## src/rtl/siu_l2_trk_pkg.sv

```systemverilog
// ---------------------------------------------------------------------------
// siu_l2_trk_pkg
// Shared definitions for the SIU -> L2 tag request tracker:
//   - default values for the tracker parameters
//   - per-channel header FSM state encoding
//   - bit positions inside each channel's 3-bit error field
// Optional feature macro used by the tracker files: SIU_L2_TRK_STATS_EN
// ---------------------------------------------------------------------------
package siu_l2_trk_pkg;

    localparam int NUM_L2T_DEF = 8;
    localparam int REQ_W_DEF   = 32;
    localparam int GAP_CYC_DEF = 3;
    localparam int CNT_W_DEF   = 4;

    // Error field layout: {underflow, overflow, proto}
    localparam int ERR_W = 3;
    localparam int PROTO = 0;
    localparam int OVF   = 1;
    localparam int UNF   = 2;

    localparam int STAT_W = 16;

    typedef enum logic [1:0] {
        ST_IDLE = 2'd0,
        ST_HDR0 = 2'd1,
        ST_HDR1 = 2'd2,
        ST_GAP  = 2'd3
    } trk_state_e;

endpackage

```

## src/rtl/siu_l2_trk_chan.sv

```systemverilog
// ---------------------------------------------------------------------------
// siu_l2_trk_chan
// One L2 tag channel of the request tracker: captures the two-word request
// header, sequences the dummy gap, counts outstanding IQ entries and keeps
// sticky protocol/overflow/underflow flags.
// Ports:
//   clk, rst_i        clock and synchronous active-high reset
//   req_vld_i, req_i  request valid and request word
//   iq_dequeue_i      IQ entry consumed by the L2 tag
//   err_clr_i         clears the sticky error flags
//   hdr_vld_o, hdr_o  header-captured pulse and held header {word1, word0}
//   outstanding_o     IQ entries not yet dequeued
//   err_sticky_o      {underflow, overflow, proto}
//   err_pulse_o       pulse when any error flag is written
//   (SIU_L2_TRK_STATS_EN) wib_dequeue_i, pkt_cnt_o, wib_cnt_o
// ---------------------------------------------------------------------------
module siu_l2_trk_chan
    import siu_l2_trk_pkg::*;
#(
    parameter int REQ_W   = REQ_W_DEF,
    parameter int GAP_CYC = GAP_CYC_DEF,
    parameter int CNT_W   = CNT_W_DEF
) (
    input  logic                 clk,
    input  logic                 rst_i,
    input  logic                 req_vld_i,
    input  logic [REQ_W-1:0]     req_i,
    input  logic                 iq_dequeue_i,
    input  logic                 err_clr_i,
`ifdef SIU_L2_TRK_STATS_EN
    input  logic                 wib_dequeue_i,
    output logic [STAT_W-1:0]    pkt_cnt_o,
    output logic [STAT_W-1:0]    wib_cnt_o,
`endif
    output logic                 hdr_vld_o,
    output logic [2*REQ_W-1:0]   hdr_o,
    output logic [CNT_W-1:0]     outstanding_o,
    output logic [ERR_W-1:0]     err_sticky_o,
    output logic                 err_pulse_o
);

    localparam logic [2:0]       GAP_LD  = 3'(GAP_CYC);
    localparam logic [CNT_W-1:0] CNT_MAX = '1;

    trk_state_e         state_q, state_d;
    logic [2:0]         gap_cnt_q, gap_cnt_d;
    logic [REQ_W-1:0]   word0_q;
    logic [2*REQ_W-1:0] hdr_q;
    logic               hdr_vld_q;
    logic [CNT_W-1:0]   cnt_q, cnt_d;
    logic [ERR_W-1:0]   err_q, err_d, err_new;
    logic               err_pulse_q;
    logic               cap0, cap1, proto_evt;
    logic               inc, dec;

    // State register plus everything captured on the FSM's strobes
    always_ff @(posedge clk) begin
        if (rst_i) begin
            state_q     <= ST_IDLE;
            gap_cnt_q   <= '0;
            word0_q     <= '0;
            hdr_q       <= '0;
            hdr_vld_q   <= 1'b0;
            cnt_q       <= '0;
            err_q       <= '0;
            err_pulse_q <= 1'b0;
        end else begin
            state_q     <= state_d;
            gap_cnt_q   <= gap_cnt_d;
            if (cap0) word0_q <= req_i;
            // word0 is staged so hdr only changes on a complete capture
            if (cap1) hdr_q <= {req_i, word0_q};
            hdr_vld_q   <= cap1;
            cnt_q       <= cnt_d;
            err_q       <= err_d;
            err_pulse_q <= |err_new;
        end
    end

    // Next-state logic
    always_comb begin
        state_d   = state_q;
        gap_cnt_d = gap_cnt_q;
        case (state_q)
            ST_IDLE: if (req_vld_i) state_d = ST_HDR0;
            ST_HDR0: state_d = ST_HDR1;
            ST_HDR1: begin
                if (GAP_CYC == 0) begin
                    state_d = ST_IDLE;
                end else begin
                    state_d   = ST_GAP;
                    gap_cnt_d = GAP_LD;
                end
            end
            ST_GAP: begin
                gap_cnt_d = gap_cnt_q - 3'd1;
                if (gap_cnt_q <= 3'd1) state_d = ST_IDLE;
            end
            default: state_d = ST_IDLE;
        endcase
    end

    // FSM outputs: capture strobes and the protocol-violation event
    always_comb begin
        cap0      = (state_q == ST_HDR0);
        cap1      = (state_q == ST_HDR1);
        proto_evt = req_vld_i && (state_q != ST_IDLE);
    end

    // Outstanding counter; a simultaneous increment and dequeue cancel
    always_comb begin
        inc     = hdr_vld_q;
        dec     = iq_dequeue_i;
        cnt_d   = cnt_q;
        err_new = '0;
        err_new[PROTO] = proto_evt;
        if (inc && !dec) begin
            if (cnt_q == CNT_MAX) err_new[OVF] = 1'b1;
            else                  cnt_d = cnt_q + CNT_W'(1);
        end else if (dec && !inc) begin
            if (cnt_q == '0) err_new[UNF] = 1'b1;
            else             cnt_d = cnt_q - CNT_W'(1);
        end
        // A new event overrides a coincident clear
        err_d = (err_q & ~{ERR_W{err_clr_i}}) | err_new;
    end

`ifdef SIU_L2_TRK_STATS_EN
    logic [STAT_W-1:0] pkt_cnt_q, wib_cnt_q;

    always_ff @(posedge clk) begin
        if (rst_i) begin
            pkt_cnt_q <= '0;
            wib_cnt_q <= '0;
        end else begin
            if (hdr_vld_q)     pkt_cnt_q <= pkt_cnt_q + 16'd1;
            if (wib_dequeue_i) wib_cnt_q <= wib_cnt_q + 16'd1;
        end
    end

    assign pkt_cnt_o = pkt_cnt_q;
    assign wib_cnt_o = wib_cnt_q;
`endif

    assign hdr_vld_o     = hdr_vld_q;
    assign hdr_o         = hdr_q;
    assign outstanding_o = cnt_q;
    assign err_sticky_o  = err_q;
    assign err_pulse_o   = err_pulse_q;

endmodule

```

## src/rtl/siu_l2_req_tracker.sv

```systemverilog
// ---------------------------------------------------------------------------
// siu_l2_req_tracker
// Tracks SIU -> L2 tag request headers on NUM_L2T independent channels.
// Channel n uses slice n of every packed bus.
// Ports:
//   iol2clk, rst     clock and synchronous active-high reset
//   req_vld, req     per-channel request valid / request word (REQ_W each)
//   iq_dequeue       per-channel IQ dequeue
//   wib_dequeue      per-channel WIB dequeue (only counted with stats)
//   err_clr          clears all sticky error flags
//   hdr_vld, hdr     header-captured pulse / header (2*REQ_W each)
//   outstanding      outstanding IQ entries (CNT_W each)
//   err_sticky       {underflow, overflow, proto} per channel
//   err_pulse        per-channel error pulse
// Optional macro SIU_L2_TRK_STATS_EN adds pkt_cnt and wib_cnt (16 bits each).
// ---------------------------------------------------------------------------
module siu_l2_req_tracker
    import siu_l2_trk_pkg::*;
#(
    parameter int NUM_L2T = NUM_L2T_DEF,
    parameter int REQ_W   = REQ_W_DEF,
    parameter int GAP_CYC = GAP_CYC_DEF,
    parameter int CNT_W   = CNT_W_DEF
) (
    input  logic                       iol2clk,
    input  logic                       rst,
    input  logic [NUM_L2T-1:0]         req_vld,
    input  logic [NUM_L2T*REQ_W-1:0]   req,
    input  logic [NUM_L2T-1:0]         iq_dequeue,
    input  logic [NUM_L2T-1:0]         wib_dequeue,
    input  logic                       err_clr,
`ifdef SIU_L2_TRK_STATS_EN
    output logic [NUM_L2T*STAT_W-1:0]  pkt_cnt,
    output logic [NUM_L2T*STAT_W-1:0]  wib_cnt,
`endif
    output logic [NUM_L2T-1:0]         hdr_vld,
    output logic [NUM_L2T*2*REQ_W-1:0] hdr,
    output logic [NUM_L2T*CNT_W-1:0]   outstanding,
    output logic [NUM_L2T*ERR_W-1:0]   err_sticky,
    output logic [NUM_L2T-1:0]         err_pulse
);

`ifndef SIU_L2_TRK_STATS_EN
    // WIB dequeues only feed the statistics counters
    logic wib_unused;
    assign wib_unused = ^wib_dequeue;
`endif

    generate
        for (genvar gi = 0; gi < NUM_L2T; gi++) begin : g_chan
            siu_l2_trk_chan #(
                .REQ_W   (REQ_W),
                .GAP_CYC (GAP_CYC),
                .CNT_W   (CNT_W)
            ) u_chan (
                .clk           (iol2clk),
                .rst_i         (rst),
                .req_vld_i     (req_vld[gi]),
                .req_i         (req[gi*REQ_W +: REQ_W]),
                .iq_dequeue_i  (iq_dequeue[gi]),
                .err_clr_i     (err_clr),
`ifdef SIU_L2_TRK_STATS_EN
                .wib_dequeue_i (wib_dequeue[gi]),
                .pkt_cnt_o     (pkt_cnt[gi*STAT_W +: STAT_W]),
                .wib_cnt_o     (wib_cnt[gi*STAT_W +: STAT_W]),
`endif
                .hdr_vld_o     (hdr_vld[gi]),
                .hdr_o         (hdr[gi*2*REQ_W +: 2*REQ_W]),
                .outstanding_o (outstanding[gi*CNT_W +: CNT_W]),
                .err_sticky_o  (err_sticky[gi*ERR_W +: ERR_W]),
                .err_pulse_o   (err_pulse[gi])
            );
        end
    endgenerate

endmodule

```

## config.mk

```make
export PLATFORM = ihp-sg13g2
export DESIGN_NAME = siu_l2_req_tracker
export DESIGN_NICKNAME = d
export VERILOG_FILES = /design/src/rtl/siu_l2_trk_pkg.sv /design/src/rtl/siu_l2_trk_chan.sv /design/src/rtl/siu_l2_req_tracker.sv
export SDC_FILE = /design/constraint.sdc
export NUM_CORES = 1
export LEC_CHECK = 0
export ABC_AREA = 1
export ABC_CLOCK_PERIOD_IN_PS = 1100
export BUFFER_PORTS_ARGS = -buffer_cell sg13g2_buf_2
export CORE_AREA = 18 18 296 575
export DETAILED_ROUTE_END_ITERATION = 8
export DIE_AREA = 0 0 314 593
export MAX_ROUTING_LAYER = Metal4
export PLACE_DENSITY_LB_ADDON = 0.1
export SETUP_SLACK_MARGIN = 0.02
export SYNTH_ARGS = -nofsm -noshare
export SYNTH_HDL_FRONTEND = slang
export SYNTH_SLANG_ARGS = --single-unit
```

## constraint.sdc

```tcl
create_clock -name iol2clk -period 1.1 [get_ports iol2clk]
set_input_delay 0.055 -clock iol2clk [delete_from_list [all_inputs] [get_ports iol2clk]]
set_output_delay 0.055 -clock iol2clk [all_outputs]
set_load 0.01 [all_outputs]
```

== Word level (Yosys, flattened, before mapping) ==
Index checks and enable logic that the tools add are counted.

* Bits in read-only memories: 0
* Bits in latches: 0
* Memories kept: 0
* Bits of input ports: 283
* Bits in registers: 880
* Word-level logic and storage cells: 385
* Bits in writable memories: 0

* Equal/unequal tests: 64
* Reductions and logical operators: 104
* Shifts and indexed selects: 0
* Divide/modulo/power cells: 0
* Add/sub/neg operators: 24
* Bitwise operators: 17
* Multiply operators: 0
* Magnitude comparators: 8
* Mux-type cells: 104

{| class="wikitable"
|+ Operators with widths
! cell !! number
|-
| two-way mux 4 bit || 32
|-
| one-hot mux 2 bit (4 select lines) || 8
|-
| one-hot mux 3 bit (2 select lines) || 8
|-
| nonzero test 2 bit || 24
|-
| two-way mux 1 bit || 40
|-
| adder 4 x 1 -> 4 bit (second input constant) || 8
|-
| equality test 2 bit (second input constant) || 16
|-
| equality test 4 bit (second input constant) || 8
|-
| logical NOT 4 bit || 8
|-
| two-way mux 2 bit || 16
|-
| inequality test 2 x 1 -> 1 bit (second input constant) || 16
|-
| inequality test 2 bit (second input constant) || 16
|-
| subtractor 4 x 1 -> 4 bit (second input constant) || 8
|-
| bitwise AND 3 bit || 8
|-
| less-or-equal comparator 3 x 1 -> 1 bit (second input constant) || 8
|-
| logical AND 1 bit || 24
|-
| OR 3 bit || 8
|-
| AND reduction 3 bit || 8
|-
| OR reduction 3 bit || 8
|-
| subtractor 3 x 1 -> 3 bit (second input constant) || 8
|-
| equality test 2 x 1 -> 1 bit (second input constant) || 8
|-
| logical NOT 1 bit || 16
|-
| logical NOT 2 bit || 8
|-
| AND reduction 2 bit || 8
|-
| inverter 3 bit || 1
|}

== Longest topological paths before layout ==
Gate-level depths: netlist of run 1.

* Depth after elaboration: 5
* Depth in mapped cells: 10
* Depth with buffers taken out: 10

== By module ==
A second synthesis of run 1 with hierarchy kept.

* Cell total of the unflattened synthesis: 3983
* Area total of the unflattened synthesis: 68867.1 sq um

{| class="wikitable"
|+ Modules (own cells, without submodules)
! module !! area each (sq um) !! cells an instance !! sequential area each (sq um) !! instances
|-
| siu_l2_trk_chan (g_chan[0].u_chan ...) || 8625.6 || 497 || 5388.8 || 7
|-
| siu_l2_trk_chan (g_chan[7].u_chan) || 8487.8 || 504 || 5388.8 || 1
|}

== Worst setup path after synthesis of run 1 ==
Ideal clock, no wire load.

* Kind: register -> register
* Start: register g_chan[6].u_chan.cnt_q[2]
* End: register g_chan[6].u_chan.cnt_q[1]
* Stages on the path, launching flop included: 9
* Clock period less this slack: 0.899 ns
* Buffers on the path: 2
* Data arrival time: 0.774 ns
* Setup time: 0.125 ns
* Slack: 0.201 ns
* Path through: dfrbpq_1 buf_8 inv_1 nand4_1 nand2_2 nand2_2 buf_8 and2_1 nor3_2

* Longest elaborated chain between the ends: 3
* Elaborated cells on any way between the ends: 5

{| class="wikitable"
|+ Ends and longest elaborated chain
! what !! line !! RTL
|-
| from (decl) || siu_l2_trk_chan.sv:50 || <nowiki>logic [CNT_W-1:0] cnt_q, cnt_d;</nowiki>
|-
| from (signal assigned) || siu_l2_trk_chan.sv:74 || <nowiki>cnt_q <= cnt_d;</nowiki>
|-
| equality test 4 bit / logical NOT 4 bit (equally long branches) || siu_l2_trk_chan.sv:118, siu_l2_trk_chan.sv:121 ||
|-
| inequality test 2 bit (no line) / inequality test 2 x 1 -> 1 bit (equally long branches) || n/a ||
|-
| AND reduction 3 bit (no line) * || n/a ||
|}

Every way passes the cells marked *; elsewhere a longest branch is shown, timed or not.
A chain may end at the register's enable or synchronous reset.

==> flow_metrics.py, run 1 <==
metrics = {
    "global_route": {
        "grt_max_degree": 17,
        "gr-total-overflow": 0,
        "use_metal4_pct": 0.0584,
        "grt_pass1_vias": 33300,
        "grt_pass1_wl_mm": 233,
        "antenna_found_initial": 0,
        "grtUsagemetal2_pct": 21.7,
        "grt_usage_pct": 14.6,
        "busiest_layer": "Metal2",
        "grt_use_metal3_pct": 20.7,
    },
    "worst_setup_path": {
        "crit_family": "buffers and inverters",
        "crit_fanout": 8,
        "cpMostUsedCell": "buf_8",
        "reg2reg_slack_ns": 0.05,
        "critPathMaxStageDelay_ns": 0.36,
        "path_cells": "dlygate4sd3_1 -> buf_2 -> buf_8 -> buf_1 -> nor2_2 -> buf_8 -> buf_8 -> buf_1 -> nand2_1 -> o21ai_1",
        "rr_startpoint": "g_chan[6].u_chan.state_q[0]",
        "crit_type": "in2reg",
        "cpMaxStageDelayCell": "dlygate4sd3_1",
        "cp-start-kind": "input pin",
        "worstPathArrival_ns": 1.30,
        "path_buf_inv": 7,
        "r2r_end": "g_chan[6].u_chan.hdr_o[9]",
        "r2r_cells": 7,
        "cp-end-kind": "register",
        "critPathRequiredTime_ns": 1.33,
    },
    "synth": {
        "netlist_instances": 4022,
        "synthSimpleGateAreaFrac_pct": 9.86,
        "syn-cell-area_um2": 68700,
        "syn_area_per_cell_um2": 17.1,
        "synth_compound_area_share_pct": 15.1,
        "yosysSeqAreaShare_pct": 62.8,
        "netlist_top_cells_count": "dfrbpq_1 (880), inv_1 (833), o21ai_1 (795), nand2_1 (631), a21oi_1 (342)",
        "synthDistinctLibCells": 27,
        "synth_top_area_cell": "dfrbpq_1",
        "yosysTopAreaCellShare_pct": 62.8,
        "synth_comb_area_leader": "compound AO/OA/AOI/OAI gates",
        "muxShareOfSynthArea_pct": 0,
        "ys_seq_elements": 880,
        "synth_warnings": 1,
        "synth_flop_cell": "dfrbpq_1",
        "synth-xor-area-share_pct": 0.549,
        "yosysMostFrequentCell": "dfrbpq_1",
        "synth_area_leaders": "dfrbpq_1 (63%), o21ai_1 (11%), nand2_1 (6.7%)",
    },
    "cts": {
        "clk_pin_slew_ns": 0.03,
        "root_buffer": "buf_16",
        "clock_latency_ns": 0.36,
        "cts.htree.levels": 4,
        "cts_tree": "done",
        "cts.sinks": 880,
        "clockBufferDepth": 3,
        "numCtsBuffers": 127,
    },
    "hold_path": {
        "min_delay_path_depth": 4,
        "hp-start": "err_clr",
        "hold_path_end": "g_chan[2].u_chan.err_sticky_o[1]",
        "hold_class": "in2reg",
    },
    "outcome": {
        "violations": "max-fanout violations",
        "status": "complete, but fails checks",
    },
    "power_and_ir_drop": {
        "p_leak_uw": 4.39,
        "seqPwrFrac_pct": 57.7,
        "p_sw_uw": 15600,
        "ir_drop_mv": 27.2,
        "power_frac_comb_pct": 10.9,
        "p_int_uw": 67900,
        "power_uw": 83600,
        "netSwitchingFraction_pct": 18.7,
        "clkPwrFrac_pct": 31.4,
        "p_per_area_nw_per_um2": 886,
    },
    "routing": {
        "drtAntennaViolNets": 0,
        "wl_per_cell_um": 24.6,
        "viasPerCell": 4.86,
        "vias": 30700,
        "drt-initial-drc-count": 1376,
        "drc": 0,
        "first_pass_iters": 6,
        "wirelength_mm": 155,
    },
    "floorplan": {
        "initial_utilization_pct": 44.6,
        "die_w_um": 314,
        "die_area_um2": 186000,
        "rows": 147,
        "core_um2": 154000,
        "pin_count": 867,
        "die_y_um": 593,
        "tap_cells": 0,
    },
    "place": {
        "dpl_cell_area_um2": 83800,
        "hpwlAfterDp_mm": 124,
        "pre_cts_slack_ns": -0.0555,
        "routabilityCongestion": 0.743,
        "io_buffers": 858,
    },
    "cells_and_area": {
        "post-route-util_pct": 61.2,
        "antenna_cells": 0,
        "area_delta_synth_final_pct": 37.4,
        "final_nets": 6611,
        "final_layout_size_suffix_gt1_share_pct": 20.3,
        "design_area_um2": 94400,
    },
    "sta": {
        "setup_ws_ns": 0.0316,
        "tightest_slew_ns": 0.244,
        "slew_headroom_pct": 90.3,
        "max_freq_mhz": 936,
        "setup_violations": 0,
        "maxSlewViolCount": 0,
        "drv_fanout": 1,
        "final_hold_viol_count": 0,
        "holdWs_ns": 0.0729,
        "post-route-min-period_ns": 1.07,
        "grt_setup_unrepaired": "yes",
        "finClkSkew_ns": 0.00785,
        "final.period_utilization_pct": 97.1,
    },
    "job": {
        "max_cap_viol_count": 0,
    },
}
## metrics by stage
| step | std cells | setup TNS, ns |
|---|---|---|
| 2_1_floorplan | 4901 | 0 |
| 3_3_place_gp | 5914 | 0 |
| 3_5_place_dp | 5917 | -0.265 |
| 4_1_cts | 6318 | 0 |
| 5_1_grt | 6328 | -0.108 |
| 6_report | 6328 | 0 |
## per-layer routing
| metal | wire length, um | vias up |
|---|---|---|
| Metal5 | 0 | - |
| Metal4 | 1720 | 0 |
| Metal3 | 84200 | 298 |
| Metal2 | 69600 | 13500 |
| Metal1 | - | 16900 |
## layout by cell type (no fill, tap or decap), types with 6 or more instances in the layout
master / netlist / final
buf_2: 85 / 958
tiehi: 1 / 880
dfrbpq_1: 880 / 877
inv_1: 833 / 831
o21ai_1: 795 / 795
nand2_1: 631 / 630
a21oi_1: 342 / 342
dlygate4sd3_1: 0 / 272
buf_1: 29 / 218
buf_16: 0 / 130
nor2_1: 74 / 71
buf_8: 39 / 59
buf_4: 101 / 44
nand2_2: 36 / 37
nor3_1: 27 / 27
nand3_1: 26 / 26
xnor2_1: 24 / 24
nor2_2: 20 / 23
nor2b_1: 22 / 22
inv_2: 15 / 17
nand2b_1: 11 / 11
nand4_1: 8 / 8
nor3_2: 6 / 6
## worst max-delay path by stage
stage                                        end                              start  slack, ns  cells past startpoint
2_1_floorplan  g_chan[6].u_chan.outstanding_o[1]  g_chan[6].u_chan.outstanding_o[2]       0.20                      8
3_3_place_gp          g_chan[3].u_chan.hdr_o[54]                                rst       0.03                      7
3_5_place_dp         g_chan[1].u_chan.word0_q[7]        g_chan[1].u_chan.state_q[0]      -0.06                      8
4_1_cts              g_chan[1].u_chan.word0_q[3]        g_chan[1].u_chan.state_q[0]       0.02                      8
5_1_grt                g_chan[6].u_chan.hdr_o[9]        g_chan[6].u_chan.state_q[0]      -0.02                      7
6_report              g_chan[0].u_chan.hdr_o[19]                                rst       0.03                     10
## cell families after synthesis
family	count (synthesis)
buffers and inverters	1107
DFF	880
AOI/OAI and AO/OA	1140
and+or+nand+nor	868
xor gates and xnor gates	26
other	1
## area by class of cell
cell class | instances | area, um2
Tie cell | 880 | 6390
Inverter | 853 | 4700
Timing Repair Buffer | 1552 | 16800
Clock buffer | 129 | 5850
Sequential cell | 880 | 43100
Fill cell | 7888 | 59800
Multi-Input combinational cell | 2034 | 17500
## flip-flops by register name, summed over array words and instances, names as in the netlist
register	count
g_chan.u_chan.hdr_vld_o	8
g_chan.u_chan.word0_q	256
g_chan.u_chan.gap_cnt_q	24
g_chan.u_chan.err_sticky_o	24
g_chan.u_chan.hdr_o	512
g_chan.u_chan.outstanding_o	32
g_chan.u_chan.state_q	16
g_chan.u_chan.err_pulse_o	8
## repair_timing
action	4_1_cts	5_1_grt
pin swaps	0	5
endpoints found under the setup margin	13	164
hold endpoints to repair	550	0
gates resized for setup	3	42
setup buffers	0	10
hold buffers	272	0
## worst register-to-register path, stage by stage, from the launching register on
cell and delay [ns]:
dfrbpq_1 0.18, inv_1 0.08, nand2_2 0.09, nor2_2 0.14, buf_2 0.17, buf_4 0.14
nand2_1 0.07, o21ai_1 0.05
## power groups by stage
stage          combinational (uW)  clock, uW  sequential (uW)
4_1_cts                      8990      26600            48300
3_3_place_gp                 8180          0            48500
5_1_grt                     10100      27700            48500
3_5_place_dp                 8340          0            48600
6_report                     9080      26300            48300
2_1_floorplan                5190          0            48500
No activity file was read; power rests on OpenSTA's default activity.
==> inputs of run 2 (changes only) <==
GPL_TIMING_DRIVEN = 0   (was default)
==> run 2 against run 1 <==
Compared with the run above:
- critical endpoint is now g_chan[0].u_chan.err_sticky_o[1]
- the flow still finishes with violations (max-fanout violations)
- clock skew up 0.0039 ns
- global-route usage up 2.0 points
- fmax down 0.26%
- largest power group unchanged
- die area unchanged
==> flow_metrics.py, run 2 (synthesis gave the netlist of run 1 again) <==
metrics = {
    "global_route": {
        "antenna_found_initial": 1,
        "grt_pass1_vias": 34500,
        "grt_usage_pct": 16.7,
        "grt_pass1_wl_mm": 259,
        "gr-total-overflow": 0,
        "grt_max_degree": 17,
    },
    "sta": {
        "setup_ws_ns": 0.0288,
        "grt_setup_unrepaired": "yes",
        "setup_violations": 0,
        "drv_fanout": 1,
        "slew_headroom_pct": 86.7,
        "setup_tns_ns": 0,
        "tightest_slew_ns": 0.333,
        "max_freq_mhz": 934,
        "maxSlewViolCount": 0,
        "finClkSkew_ns": 0.0117,
        "final_hold_viol_count": 0,
        "final.period_utilization_pct": 97.4,
        "post-route-min-period_ns": 1.07,
    },
    "cells_and_area": {
        "final_nets": 6702,
        "post-route-util_pct": 63.7,
        "area_delta_synth_final_pct": 42.9,
        "final_cell_mix": "buf_2 (972), tiehi (880), dfrbpq_1 (868)",
        "largest_reg_flops": 512,
        "final_layout_size_suffix_gt1_share_pct": 23.6,
        "layout_commonest_cell": "buf_2",
    },
    "routing": {
        "wirelength_metal2_mm": 84.9,
        "drt-initial-drc-count": 1397,
        "wl_metal4_mm": 2.75,
        "wl_metal3_mm": 90.8,
        "wl_per_cell_um": 27.8,
        "first_pass_iters": 5,
        "drtAntennaViolNets": 0,
        "wirelength_mm": 178,
        "vias": 31800,
        "drc": 0,
        "viasPerCell": 4.96,
    },
    "floorplan": {
        "tap_cells": 0,
        "initial_utilization_pct": 44.6,
        "core_um2": 154000,
        "die_y_um": 593,
        "rows": 147,
        "die_w_um": 314,
        "pin_count": 867,
        "die_area_um2": 186000,
    },
    "cts": {
        "clock_latency_ns": 0.36,
        "clk_pin_slew_ns": 0.03,
        "numCtsBuffers": 127,
        "cts.sinks": 880,
        "clockBufferDepth": 3,
        "cts_tree": "done",
        "root_buffer": "buf_16",
        "cts.htree.levels": 4,
    },
    "worst_setup_path": {
        "cp-end-kind": "register",
        "crit_type": "in2reg",
        "cp-start-kind": "input pin",
        "critPathRequiredTime_ns": 1.32,
        "crit_fanout": 4,
        "worstPathArrival_ns": 1.30,
    },
    "power_and_ir_drop": {
        "clkPwrFrac_pct": 30.9,
        "p_leak_uw": 4.26,
        "seqPwrFrac_pct": 56.3,
        "netSwitchingFraction_pct": 19.2,
        "p_sw_uw": 16400,
        "power_frac_comb_pct": 12.7,
        "ir_drop_mv": 31.7,
        "p_per_area_nw_per_um2": 870,
        "p_int_uw": 69000,
    },
    "place": {
        "io_buffers": 857,
        "routabilityCongestion": 0.750,
        "pre_cts_slack_ns": -1.15,
        "hpwlAfterDp_mm": 140,
    },
    "job": {
        "max_cap_viol_count": 0,
    },
    "outcome": {
        "violations": "max-fanout violations",
        "status": "complete, but fails checks",
    },
    "hold_path": {
        "hold_class": "in2reg",
    },
}
run 2: final timing paths:
path | startpoint | endpoint | slack [ns] | depth (start not counted)
setup / recovery | err_clr | g_chan[0].u_chan.err_sticky_o[1] | 0.03 | 6
hold / removal | rst | g_chan[1].u_chan.hdr_o[0] | 0.09 | 6
setup reg to reg | g_chan[5].u_chan.state_q[1] | g_chan[5].u_chan.hdr_o[33] | 0.07 | 11
hold reg to reg | g_chan[0].u_chan.word0_q[26] | g_chan[0].u_chan.hdr_o[26] | 0.28 | 2
run 2: stage by stage:
step | hold WS, ns | cell area (um2) | power [uW] | cells
final | 0.0893 | 98200 | 85400 | 6422
after global routing | 0.00879 | 98100 | 88000 | 6419
after CTS | -0.0517 | 97200 | 85300 | 6410
after detailed placement | 0.229 | 84400 | 57600 | 5974
after global placement | 0.229 | 82800 | 57000 | 5758
after floorplan | 0.154 | 75100 | 53600 | 4901
run 2: power groups by stage:
stage               combinational [uW]  sequential, uW  clock, uW
floorplan                         5190           48500          0
global placement                  8670           48300          0
detailed placement                9180           48400          0
CTS                              10600           48100      26600
global route                     11900           48300      27800
finish                           10900           48100      26400
run 2: area by class of cell:
type	instances	area, um2
diodes	3	16.3
plain buffers	248	3960
clock buffers	129	5850
fillers	7669	56000
inverters	853	4710
multi-input cells	2034	17600
flip-flops and latches	880	43100
tie cells	880	6390
repair buffers	1395	16500
run 2: what timing repair did:
| action | in CTS | in global routing |
|---|---|---|
| endpoints found under the setup margin | 763 | 567 |
| pin swaps | 14 | 13 |
| setup buffers | 36 | 14 |
| endpoints found under the hold margin | 554 | 4 |
| hold buffers | 274 | 2 |
| gates resized for setup | 420 | 119 |
run 2: routing by layer:
metal   GRT usage (%)  vias to the layer above  part of all wire (%)
Metal1              -                    17200                     -
Metal2           26.4                    14300                    48
Metal3           22.2                      407                    51
Metal4          0.150                        0                   1.5
Metal5              -                        -                     0
run 2: critical path, cell delays in order:
cell and delay (ns):
dlygate4sd3_1 0.36, buf_2 0.07, inv_1 0.13, dlygate4sd3_1 0.50
nand2_1 0.09, a21oi_1 0.09
==> inputs of run 3 (changes only) <==
==> constraint.sdc (replaced) <==
create_clock -name iol2clk -period 1.1 [get_ports iol2clk]
set_input_delay 0.055 -clock iol2clk [delete_from_list [all_inputs] [get_ports iol2clk]]
set_output_delay 0.055 -clock iol2clk [all_outputs]
set_load 0.1 [all_outputs]
==> run 3 against run 2 <==
Compared with the run above:
- the flow still finishes with violations (max-fanout violations)
- sequential power about the same
- register-to-register slack lost 0.06 ns
- via count is essentially flat
- largest cell class unchanged
- clock power about the same
- critical endpoint is now g_chan[0].u_chan.gap_cnt_q[1]
- core utilization decreased by 0.073 points
- largest power group unchanged
- clock skew fell by 0.0033 ns
- sequential cell count unchanged
- cell count barely moved
==> flow_metrics.py, run 3 (synthesis gave the netlist of run 1 again) <==
metrics = {
    "outcome": {
        "status": "complete, but fails checks",
        "violations": "max-fanout violations",
    },
    "cells_and_area": {
        "area_delta_synth_final_pct": 42.7,
        "final_cells": 6424,
        "final_nets": 6707,
        "final_cell_mix": "buf_2 (972), tiehi (880), dfrbpq_1 (836)",
        "fillers": 7733,
        "antenna_cells": 0,
        "final_layout_size_suffix_gt1_share_pct": 23.9,
        "post-route-util_pct": 63.6,
        "layout_commonest_cell": "buf_2",
        "largest_reg_flops": 512,
    },
    "cts": {
        "clk_pin_slew_ns": 0.03,
        "root_buffer": "buf_16",
        "clockBufferDepth": 3,
        "cts.sinks": 880,
        "numCtsBuffers": 127,
        "clock_latency_ns": 0.36,
        "cts.htree.levels": 4,
        "cts_tree": "done",
    },
    "routing": {
        "viasPerCell": 4.96,
        "wirelength_mm": 177,
        "drtAntennaViolNets": 0,
        "drt-initial-drc-count": 1395,
        "wl_metal4_mm": 2.74,
        "wl_metal3_mm": 90.8,
        "first_pass_iters": 5,
        "wirelength_metal2_mm": 83.2,
        "drc": 0,
        "vias": 31800,
        "wl_per_cell_um": 27.5,
    },
    "worst_setup_path": {
        "cpMostUsedCell": "buf_1",
        "crit_type": "reg2reg",
        "critPathRequiredTime_ns": 1.32,
        "worstPathArrival_ns": 1.32,
        "reg2reg_slack_ns": 0.006,
        "crit_family": "buffers and inverters",
        "cpMaxStageDelayCell": "dfrbpq_2",
        "cp-end-kind": "register",
        "path_buf_inv": 7,
        "crit_fanout": 2,
        "cp-start-kind": "register",
        "critPathMaxStageDelay_ns": 0.20,
        "path_cells": "buf_1 -> buf_1 -> buf_1 -> buf_1 -> buf_1 -> buf_1 -> buf_1 -> nand2_1 -> and2_1 -> a21oi_1",
    },
    "global_route": {
        "gr-total-overflow": 0,
        "grt_max_degree": 17,
        "grt_usage_pct": 16.6,
        "grt_pass1_wl_mm": 257,
        "grt_pass1_vias": 34500,
        "antenna_found_initial": 1,
    },
    "sta": {
        "grt_setup_unrepaired": "yes",
        "maxSlewViolCount": 0,
        "finClkSkew_ns": 0.00841,
        "setup_violations": 0,
        "drv_fanout": 1,
        "final.period_utilization_pct": 99.4,
        "tightest_slew_ns": 0.321,
        "final_hold_viol_count": 0,
        "max_freq_mhz": 914,
        "slew_headroom_pct": 87.2,
        "post-route-min-period_ns": 1.09,
    },
    "floorplan": {
        "core_um2": 154000,
        "die_y_um": 593,
        "die_w_um": 314,
        "rows": 147,
        "tap_cells": 0,
        "die_area_um2": 186000,
        "pin_count": 867,
        "initial_utilization_pct": 44.6,
    },
    "power_and_ir_drop": {
        "p_per_area_nw_per_um2": 921,
        "power_uw": 90300,
        "ir_drop_mv": 31.6,
        "p_leak_uw": 4.25,
    },
    "job": {
        "max_cap_viol_count": 0,
    },
    "hold_path": {
        "hold_class": "in2reg",
    },
    "place": {
        "routabilityCongestion": 0.743,
        "io_buffers": 857,
        "dp_cells": 5974,
        "hpwlAfterDp_mm": 140,
    },
}
-- run 3: cell types whose count changed in the layout (fill, tap and decap cells not counted), sizes merged --
cell / delta
buf: +7
antennanp: -3
dlygate4sd3: -2
-- run 3: stage by stage --
stage / hold slack, ns / worst slack [ns] / cell area [um2] / setup TNS [ns]
2_1_floorplan: 0.154 / 0.0345 / 75100 / 0
3_3_place_gp: 0.229 / 0.0482 / 82900 / 0
3_5_place_dp: 0.231 / -1.14 / 84500 / -466.49
4_1_cts: -0.0611 / 0.00920 / 97000 / 0
5_1_grt: -0.000231 / -0.0483 / 98000 / -0.0483
6_report: 0.0367 / 0.00642 / 98000 / 0
-- run 3: tightest hold or removal path, cell delays in order --
cell and delay [ns]:
buf_8 0.08, nor2_2 0.05, buf_1 0.07, buf_4 0.09
-- run 3: repair_timing --
action / CTS / global route
hold buffers: 273 / 1
gates resized for setup: 399 / 126
gates cloned: 0 / 0
hold endpoints to repair: 552 / 2
setup buffers: 28 / 29
setup endpoints to repair: 764 / 602
pin swaps: 13 / 13
-- run 3: area by class of cell --
type	count	area (um2)	area share (%)
sequential	880	43200	44.1
multi-input combinational	2034	17600	17.9
timing repair buffer	1403	16500	16.8
tie	880	6390	6.51
clock buffer	129	5850	5.97
inverter	853	4720	4.81
buffer	245	3840	3.91
-- run 3: where the power goes --
group	internal (uW)	switching, uW
sequential	47100	1120
combinational	5010	10700
clock	17000	9350
total	69100	21200
-- run 3: path summary, 6_finish.rpt --
check	start	endpoint	cells after the start
worst max register to register	g_chan[0].u_chan.state_q[1]	g_chan[0].u_chan.gap_cnt_q[1]	10
worst max-delay path	g_chan[0].u_chan.state_q[1]	g_chan[0].u_chan.gap_cnt_q[1]	10
worst min-delay path	rst	g_chan[7].u_chan.hdr_vld_o	4
worst min register to register	g_chan[6].u_chan.word0_q[11]	g_chan[6].u_chan.hdr_o[11]	2
-- run 3: routing by layer --
| layer | track usage (%) | part of all wire, % | vias up |
|---|---|---|---|
| Metal1 | - | - | 17200 |
| Metal2 | 26.0 | 47 | 14300 |
| Metal3 | 22.3 | 51 | 422 |
| Metal4 | 0.0943 | 1.5 | 0 |
| Metal5 | - | 0 | - |
